**config.mk**
```make
export PLATFORM = asap7
export DESIGN_NAME = pipe_skid_reg
export DESIGN_NICKNAME = d
export VERILOG_FILES = /design/src/rtl/pipe_skid_reg.sv
export SDC_FILE = /design/constraint.sdc
export NUM_CORES = 1
export LEC_CHECK = 0
export BUFFER_PORTS_ARGS = -buffer_cell BUFx2_ASAP7_75t_R
export CORE_ASPECT_RATIO = 1.5
export CORE_UTILIZATION = 51
export CORNER = BC
export DETAILED_ROUTE_END_ITERATION = 10
export HOLD_SLACK_MARGIN = 6.0
export PLACE_DENSITY = 0.78
export SLEW_MARGIN = 5
export SYNTH_ARGS = -nofsm -noshare
export SYNTH_HDL_FRONTEND = slang
export SYNTH_SLANG_ARGS = --single-unit
```
**constraint.sdc**
```tcl
# times in ps, capacitances in fF
create_clock -name clk -period 200 [get_ports clk]
set_clock_uncertainty 5 [all_clocks]
set_input_delay 20 -clock clk [delete_from_list [all_inputs] [get_ports clk]]
set_output_delay 20 -clock clk [all_outputs]
set_load 2 [all_outputs]
```
**src/rtl/pipe_skid_reg.sv**
```systemverilog
// Two-entry skid-buffered pipeline register. The ready and valid outputs are decoded
// from registered state only, which breaks the ready path between neighbouring stages.
module pipe_skid_reg #(
    parameter int unsigned      WIDTH    = 32,
    parameter logic [WIDTH-1:0] RST_DATA = '0
) (
    input  logic             clk,
    input  logic             rst,
    input  logic             flush_i,
    input  logic             up_valid_i,
    input  logic [WIDTH-1:0] up_data_i,
    output logic             up_ready_o,
    output logic             dn_valid_o,
    output logic [WIDTH-1:0] dn_data_o,
    input  logic             dn_ready_i,
    output logic [1:0]       occ_o,
    output logic [15:0]      stall_cnt_o
);

    typedef enum logic [1:0] {
        EMPTY = 2'd0,
        ONE   = 2'd1,
        FULL  = 2'd2
    } state_t;

    state_t           state;
    logic [WIDTH-1:0] main_q;
    logic [WIDTH-1:0] skid_q;
    logic             up_fire;
    logic             dn_fire;
    logic             stalled;

    assign up_ready_o = (state != FULL);
    assign dn_valid_o = (state != EMPTY);
    assign dn_data_o  = main_q;

    assign up_fire = up_valid_i & up_ready_o;
    assign dn_fire = dn_valid_o & dn_ready_i;
    assign stalled = dn_valid_o & ~dn_ready_i;

    always_comb begin
        occ_o = 2'd0;
        case (state)
            ONE:     occ_o = 2'd1;
            FULL:    occ_o = 2'd2;
            default: occ_o = 2'd0;
        endcase
    end

    always_ff @(posedge clk) begin
        if (rst) begin
            state       <= EMPTY;
            main_q      <= RST_DATA;
            skid_q      <= RST_DATA;
            stall_cnt_o <= 16'd0;
        end else begin
            // Stall count survives flushes; only reset clears it.
            if (stalled && stall_cnt_o != 16'hFFFF)
                stall_cnt_o <= stall_cnt_o + 16'd1;

            // Flush drops all entries but leaves the data registers untouched.
            if (flush_i) begin
                state <= EMPTY;
            end else begin
                case (state)
                    EMPTY: begin
                        if (up_fire) begin
                            main_q <= up_data_i;
                            state  <= ONE;
                        end
                    end
                    ONE: begin
                        if (up_fire && dn_fire) begin
                            main_q <= up_data_i;
                        end else if (up_fire) begin
                            skid_q <= up_data_i;
                            state  <= FULL;
                        end else if (dn_fire) begin
                            state <= EMPTY;
                        end
                    end
                    FULL: begin
                        if (dn_fire) begin
                            main_q <= skid_q;
                            state  <= ONE;
                        end
                    end
                    default: state <= EMPTY;
                endcase
            end
        end
    end

endmodule

```
==> impl_metrics.ini, run 1 <==
[run_status]
status = finished clean

[timing]
maxSlewViolCount = 0
post-route-period-util_pct = 98.78
setup_violations = 0
rsz0062_at_grt = yes
period_minus_slack_ps = 197.6
maxSlewHeadroom_pct = 72.70
hold_viol = 0
worstMarginPinSlew_ps = 87.35
timing.hold.ws_ps = 6.187
max_freq_ghz = 5.062
setup_ws_ps = 2.442

[grt]
grt_use_total_pct = 9.774
grt_pass1_vias = 4874
gr-total-overflow = 0
grt_max_degree = 40
grt_pass1_wl_um = 2149

[pwr]
pwr-share-clk_pct = 30.7
p_per_area_mw_per_mm2 = 16390
p_sw_uw = 354.3
swShare_pct = 27.52
seqPwrFrac_pct = 51.0
static-leakage-power_nw = 48.64
vdd_drop_max_v = 0.005592
power.internal_uw = 933.2
power_frac_comb_pct = 18.3

[critical_path]
crit_path_max_fanout = 8
start_kind = flip-flop
end_kind = flip-flop
cp_common_cell = BUFx6f
crit_chain = BUFx6f -> BUFx6f -> OA211x2 -> AOI21x1 -> NOR2x2 -> BUFx12f -> AOI211x1
worstSetupPathType = flip-flop to flip-flop
slowest_delay_ps = 52
arrival_ps = 227
cp_slowest_cell = DFFHQNx2
required_ps = 230
rrSetupSlack_ps = 2

[floorplan]
dieArea_um2 = 167.1
core_area_um2 = 117.2
die_w_um = 10.89
std_cell_rows = 49
die_h_um = 15.34
start_util_pct = 51.66
io_pins = 89

[job]
drv_cap = 0

[clock_network]
insertion_delay_ps = 48
cts_root_buffer = BUFx4
tritoncts = done
cts.sinks = 82
cts.path.max_buffers = 2
htreeDepth = 3
cts.clk_slew.worst_paths_ps = 21
cts_buffers = 9

[synthesis]
synth_nets = 521
syn_inst = 484
ys_ff_latch = 82
synth.area.top_cells = DFFHQNx1 (40%), AOI211x1 (9.5%), OA211x2 (7.7%)
synth_cell_types = 28
netlist_area_um2 = 60.52
synth_top_area_share_pct = 39.51
ys_seq_area_share_pct = 39.51
syn_avg_cell_area_um2 = 0.1250
yosys.area.top_type = DFFHQNx1
synth_warnings = 1

[finish]
area_growth_pct = 29.82
layoutNonFillerInstCount = 757
nFillCells = 604
fin_area_um2 = 78.57
final_common_cell = BUFx2
drive_gt1_share_pct = 46.28
final_nets = 691
final_cell_mix = BUFx2 (154), INVx1 (87), DFFHQNx1 (80), AO21x1 (44), OA211x2 (40)
insertedDiodeCount = 0

[route]
drtIter0Drc = 89
drc_errors = 0
drt-total-wl_um = 1338
drtPass1Iterations = 3
routed-via-count = 4891
ant_nets = 0
wire_per_inst_um = 1.768
viasPerCell = 6.461

[placed_design]
placed_cells = 658
port-buffer-count = 88
placed_cell_area_um2 = 69.62
place.detailed.hpwl_um = 853.1
place_ws_ps = 7.649
gp_congestion = 0.5613

[worst_hold_path]
worstHoldPathType = primary input to flip-flop
==> cell type report <==
class	count	area [µm²]	area share (%)
clock buffer	11	1.225	1.559
clock inverter	5	0.4520	0.5752
inverter	88	3.864	4.917
multi-input combinational	274	29.83	37.97
sequential	82	23.94	30.47
tap	98	2.858	3.637
timing repair buffer	199	16.40	20.88
==> worst max-delay path: cells and delay by family (launching register included) <==
family                 cells  cell delay, ps
buffers and inverters      3              51
AND/OR/NAND/NOR            1              19
AO/OA/AOI/OAI              3              52
flip-flops                 1              52
==> metal layers <==
metal	wire length, µm	share of wire (%)	up-vias	track usage (%)
M7	0	0	-	0
M6	0	0	0	0
M5	49	3.7	0	3.309
M4	120	9.0	69	2.793
M3	729	54	285	22.61
M2	438	33	2553	18.27
M1	-	-	1984	-
==> synthesized netlist by cell type, drive strengths merged <==
library cell / number
BUF: 40
OAI21: 4
OA21: 33
AND2: 4
AO22: 1
OR4: 8
NAND2: 37
OR5: 4
INV: 88
OR2: 2
NOR2: 9
AOI21: 3
OA211: 40
AND3: 38
AO21: 44
OR3: 5
AOI211: 33
AND5: 3
NOR3: 4
DFFHQN: 82
NAND3: 2
==> sequential cells by signal (all words and copies together), names as in the netlist <==
| register | cells |
|---|---|
| skid_q | 32 |
| state | 2 |
| dn_data_o | 32 |
| stall_cnt_o | 16 |
==> power by group through the flow <==
stage               Clock (mW)  Sequential, mW  Combinational (mW)
detailed placement           0           0.681               0.192
CTS                      0.397           0.657               0.224
floorplan                    0           0.680               0.139
finish                   0.395           0.657               0.235
global placement             0           0.681               0.190
global route             0.414           0.658               0.246
==> metrics by stage <==
step                power [mW]  TNS [ps]  utilization, %
floorplan               0.8181    -11.50               -
global placement        0.8706         0           59.42
detailed placement      0.8728         0           59.42
CTS                      1.279         0           65.78
global route             1.318    -21.46           67.06
finish                   1.288         0           67.06
==> timing repair <==
item | CTS | global route
hold buffers | 67 | 0
setup buffers | 6 | 5
resized for setup | 5 | 21
gates cloned | 1 | 4
pin swaps | 1 | 12
endpoints found under the setup margin | 2 | 33
endpoints found under the hold margin | 66 | 0
==> kinds of logic (layout without fill, tap and decap cells) <==
| kind of cell | after synthesis | after routing | synth area share [%] |
|---|---|---|---|
| AO/OA/AOI/OAI | 158 | 158 | 30.74 |
| flip-flops | 82 | 82 | 39.51 |
| AND/OR/NAND/NOR | 116 | 116 | 18.33 |
| buffers and inverters | 128 | 303 | 11.42 |
==> path summary, 6_finish.rpt <==
kind | startpoint | end | cells after the start
max | state[0]$_SDFFE_PP0P_ | dn_data_o[26]$_SDFFE_PP0P_ | 7
max reg2reg | state[0]$_SDFFE_PP0P_ | dn_data_o[26]$_SDFFE_PP0P_ | 7
min | up_data_i[21] | dn_data_o[21]$_SDFFE_PP0P_ | 5
min reg2reg | dn_data_o[5]$_SDFFE_PP0P_ | dn_data_o[5]$_SDFFE_PP0P_ | 2
Note: power is estimated with default switching activity, not from simulation.
==> run 2: changes to the inputs <==
--- a/config.mk
+++ b/config.mk
@@ -7,11 +7,12 @@
 export LEC_CHECK = 0
 export BUFFER_PORTS_ARGS = -buffer_cell BUFx2_ASAP7_75t_R
 export CORE_ASPECT_RATIO = 1.5
-export CORE_UTILIZATION = 51
+export CORE_UTILIZATION = 52
 export CORNER = BC
+export CTS_BUF_LIST = BUFx8_ASAP7_75t_R
 export DETAILED_ROUTE_END_ITERATION = 10
 export HOLD_SLACK_MARGIN = 6.0
-export PLACE_DENSITY = 0.78
+export PLACE_DENSITY = 0.8
 export SLEW_MARGIN = 5
 export SYNTH_ARGS = -nofsm -noshare
 export SYNTH_HDL_FRONTEND = slang
==> run 2 against run 1 <==
Critical path depth down 1. Via count fell by 2.5%. Global-route usage about the same. Non-clock buffer count down 31. Sequential power is 0.8% higher. Cell count decreased by 4.4%. First-iteration DRC count is 33% higher. Core utilization rose by 0.48 points. Sequential share of layout area grew 0.78 points. Critical endpoint is now occ_o[1]. Largest power group unchanged.
==> impl_metrics.ini, run 2 (synthesized netlist as in run 1, its figures left out) <==
[timing]
worstMarginPinSlew_ps = 109.1
tns_ps = 0
setup_ws_ps = 5.200
hold_viol = 0
setup_violations = 0
post-route-period-util_pct = 97.40
period_minus_slack_ps = 194.8
max_freq_ghz = 5.133
maxSlewHeadroom_pct = 65.92
timing.hold.ws_ps = 6.865
maxSlewViolCount = 0

[route]
ant_nets = 0
drtPass1Iterations = 3
drt-total-wl_um = 1344
wire_per_inst_um = 1.856
routed-via-count = 4770
viasPerCell = 6.588
drc_errors = 0
drtIter0Drc = 118

[placed_design]
placed_cells = 661
place_ws_ps = 4.265
place.detailed.hpwl_um = 880.4
placed_cell_area_um2 = 69.82
gp_congestion = 0.5727
port-buffer-count = 88

[pwr]
vdd_drop_max_v = 0.006265
seqPwrFrac_pct = 48.4
p_per_area_mw_per_mm2 = 17860
static-leakage-power_nw = 47.14
pwr-share-clk_pct = 35.6
p_total_mw = 1.367
swShare_pct = 25.45
power.internal_mw = 1.019
power_frac_comb_pct = 16.0
p_sw_uw = 348.0

[floorplan]
start_util_pct = 53.38
die_w_um = 10.81
core_area_um2 = 113.4
std_cell_rows = 48
dieArea_um2 = 164.4
io_pins = 89
die_h_um = 15.21

[clock_network]
cts.path.max_buffers = 2
cts.sinks = 82
cts_buffers = 9
htreeDepth = 3
insertion_delay_ps = 41
cts.clk_slew.worst_paths_ps = 13
cts_root_buffer = BUFx8
tritoncts = done

[critical_path]
required_ps = 175
worstSetupPathType = flip-flop to output pin
slowest_delay_ps = 48
crit_chain = INVx3 -> BUFx12f -> NAND2x2 -> BUFx6f -> INVx3 -> BUFx3
arrival_ps = 170
cp_common_cell = INVx3
crit_path_max_fanout = 18
cp_slowest_cell = DFFHQNx2
start_kind = flip-flop
end_kind = output pin

[finish]
final_util_pct = 67.54
layoutNonFillerInstCount = 724
final_common_cell = BUFx2
final_cell_mix = BUFx2 (126), INVx1 (87), DFFHQNx1 (81), AO21x1 (44), OA211x2 (40)
insertedDiodeCount = 0
final_nets = 660
fin_area_um2 = 76.57
drive_gt1_share_pct = 43.47
area_growth_pct = 26.52
nFillCells = 601

[grt]
gr-total-overflow = 0
grt_max_degree = 40
grt_pass1_vias = 4584
grt_pass1_wl_um = 2065
grt_use_total_pct = 9.805

[job]
drv_cap = 0

[run_status]
status = finished clean

[worst_hold_path]
worstHoldPathType = primary input to flip-flop
[run 2: final timing paths]
check                                  start                           end  slack, ps  cells after the start
hold reg to reg   dn_data_o[11]$_SDFFE_PP0P_    dn_data_o[11]$_SDFFE_PP0P_         42                      2
setup reg to reg       state[1]$_SDFFE_PP0P_  stall_cnt_o[12]$_SDFFE_PP0P_          8                      5
setup / recovery       state[1]$_SDFFE_PP0P_                      occ_o[1]          5                      6
hold / removal                 up_data_i[28]       skid_q[28]$_SDFFE_PP0P_          7                      3
[run 2: power groups by stage]
stage / logic, mW / clock network, mW / registers [mW]
floorplan: 0.139 / 0 / 0.680
global placement: 0.191 / 0 / 0.680
detailed placement: 0.193 / 0 / 0.681
CTS: 0.208 / 0.489 / 0.662
global route: 0.229 / 0.506 / 0.663
finish: 0.219 / 0.487 / 0.662
[run 2: timing repair]
action                                  4_1_cts  5_1_grt
gates cloned                                  1        5
setup buffers                                 1        3
pin swaps                                     0        5
hold buffers                                 33        5
hold endpoints to repair                     63        5
endpoints found under the setup margin        2       29
gates resized for setup                       9       23
[run 2: critical path, delay by kind of cell, from the launching register on]
family / cells / cell delay (ps)
buffers and inverters: 5 / 64
flip-flops: 1 / 48
AND/OR/NAND/NOR: 1 / 11
[run 2: routing by layer]
| layer | track usage [%] | up-vias | wire [µm] |
|---|---|---|---|
| M7 | 0 | - | 0 |
| M6 | 0 | 0 | 0 |
| M5 | 3.355 | 0 | 53 |
| M4 | 3.414 | 59 | 134 |
| M3 | 21.66 | 281 | 721 |
| M2 | 18.93 | 2508 | 434 |
| M1 | - | 1922 | - |
[run 2: cell type report]
cell class,count,area [µm²],area share (%)
well taps,96,2.799,3.656
clock buffers,11,1.925,2.513
inverters,88,3.907,5.103
repair buffers,168,13.84,18.07
clock inverters,5,0.3499,0.4570
flip-flops and latches,82,23.93,31.25
multi-input cells,274,29.83,38.96
==> run 3: changes to the inputs <==
--- a/config.mk
+++ b/config.mk
@@ -5,7 +5,7 @@
 export SDC_FILE = /design/constraint.sdc
 export NUM_CORES = 1
 export LEC_CHECK = 0
-export BUFFER_PORTS_ARGS = -buffer_cell BUFx2_ASAP7_75t_R
+export BUFFER_PORTS_ARGS = -buffer_cell BUFx3_ASAP7_75t_R
 export CORE_ASPECT_RATIO = 1.5
 export CORE_UTILIZATION = 52
 export CORNER = BC
==> run 3 against run 2 <==
Critical path depth rose by 1. Wire length decreased by 2.6%. Worst hold slack got worse by 0.35 ps. Critical path type is now flip-flop to flip-flop.
==> impl_metrics.ini, run 3 (synthesized netlist as in run 1, its figures left out) <==
[timing]
period_minus_slack_ps = 199.8
maxSlewHeadroom_pct = 75.34
worstMarginPinSlew_ps = 78.92
hold_viol = 0
setup_violations = 0
rsz0062_at_grt = yes
max_freq_ghz = 5.006
maxSlewViolCount = 0
post-route-period-util_pct = 99.89

[grt]
grt_pass1_wl_um = 2077
gr-total-overflow = 0
grt_max_degree = 40
grt_pass1_vias = 4566
grt_use_total_pct = 9.740

[floorplan]
core_area_um2 = 113.4
die_h_um = 15.21
start_util_pct = 53.38
die_w_um = 10.81
std_cell_rows = 48
dieArea_um2 = 164.4
io_pins = 89

[critical_path]
required_ps = 222
worstSetupPathType = flip-flop to flip-flop
start_kind = flip-flop
arrival_ps = 222
crit_path_max_fanout = 6
end_kind = flip-flop
ff2ff_path_depth = 7

[clock_network]
cts.path.max_buffers = 2
cts.sinks = 82
cts_root_buffer = BUFx8
htreeDepth = 3
insertion_delay_ps = 41
cts_buffers = 9
tritoncts = done
cts.clk_slew.worst_paths_ps = 13

[finish]
area_growth_pct = 29.63
fin_area_um2 = 78.46
drive_gt1_share_pct = 44.60
final_cell_mix = BUFx3 (118), INVx1 (87), DFFHQNx1 (81), BUFx2 (50), AO21x1 (43)
final_common_cell = BUFx3
insertedDiodeCount = 0
final_nets = 671

[pwr]
power_frac_comb_pct = 16.8
p_sw_uw = 363.1
vdd_drop_max_v = 0.004955
p_total_mw = 1.402
seqPwrFrac_pct = 47.2
p_per_area_mw_per_mm2 = 17870
swShare_pct = 25.90
static-leakage-power_nw = 49.43
power.internal_mw = 1.039
pwr-share-clk_pct = 36.0

[worst_hold_path]
hold_depth = 3
worstHoldPathType = primary input to flip-flop

[route]
drt-total-wl_um = 1309
drtPass1Iterations = 4
wl_m4_um = 122
wire_per_inst_um = 1.781
drc_errors = 0
routed-via-count = 4763
viasPerCell = 6.480
drtIter0Drc = 79
wl_m2_um = 433
ant_nets = 0
m3_length_um = 699

[placed_design]
gp_congestion = 0.5739
port-buffer-count = 88
placed_cell_area_um2 = 71.43
place.detailed.hpwl_um = 867.3

[run_status]
status = finished clean

[job]
drv_cap = 0
## run 3: changes by cell type in the layout (fill, tap and decap cells not counted), sizes merged
cell	previous run	this run
BUF	179	190
## run 3: layout make-up
type                            instances  area [µm²]
Clock buffer                           11       1.925
Clock inverter                          5      0.4520
Fill cell                             580       34.92
Inverter                               88       3.864
Multi-Input combinational cell        274       29.85
Sequential cell                        82       23.93
Tap cell                               96       2.799
Timing Repair Buffer                  179       15.64
## run 3: repair_timing
| action | 4_1_cts | 5_1_grt |
|---|---|---|
| pin swaps | 0 | 1 |
| endpoints found under the hold margin | 64 | 2 |
| cloned | 0 | 4 |
| resized for setup | 9 | 10 |
| setup buffers | 1 | 1 |
| hold buffers | 47 | 2 |
| endpoints found under the setup margin | 2 | 34 |
## run 3: stage by stage
step	instances	setup TNS, ps	worst slack [ps]	hold slack [ps]	utilization, %
floorplan	484	-11.50	-6.146	26.08	-
global placement	664	0	5.911	37.38	63.00
detailed placement	664	0	3.037	37.55	63.00
CTS	728	0	0.09215	6.071	68.49
global route	735	-87.31	-4.408	6.048	69.20
finish	735	0	0.2282	6.511	69.20
## run 3: worst max-delay path, stage by stage, from the launching register on
cell and delay, ps:
DFFHQNx2 44, BUFx3 19, BUFx3 14, OA211x2 27, AOI21x1 19, NOR2x2 18, BUFx3 25, AOI211x1 12
## run 3: worst paths after layout
kind                                   start                          to  slack, ps
setup / recovery       state[1]$_SDFFE_PP0P_   dn_data_o[2]$_SDFFE_PP0P_        0.2
hold reg to reg   dn_data_o[21]$_SDFFE_PP0P_  dn_data_o[21]$_SDFFE_PP0P_         42
setup reg to reg       state[1]$_SDFFE_PP0P_   dn_data_o[2]$_SDFFE_PP0P_        0.2
hold / removal                 up_data_i[10]     skid_q[10]$_SDFFE_PP0P_          7
## run 3: routing by layer
| layer | global-route usage, % | share of wire, % |
|---|---|---|
| M7 | 0 | 0 |
| M4 | 2.554 | 9.3 |
| M5 | 3.809 | 4.1 |
| M3 | 21.38 | 53 |
| M6 | 0 | 0 |
| M2 | 19.28 | 33 |
## run 3: power by group through the flow
stage / logic [mW] / clock network (mW) / registers [mW]
6_report: 0.236 / 0.505 / 0.661
5_1_grt: 0.245 / 0.523 / 0.662
2_1_floorplan: 0.139 / 0 / 0.680
4_1_cts: 0.229 / 0.506 / 0.662
3_3_place_gp: 0.205 / 0 / 0.681
3_5_place_dp: 0.206 / 0 / 0.681
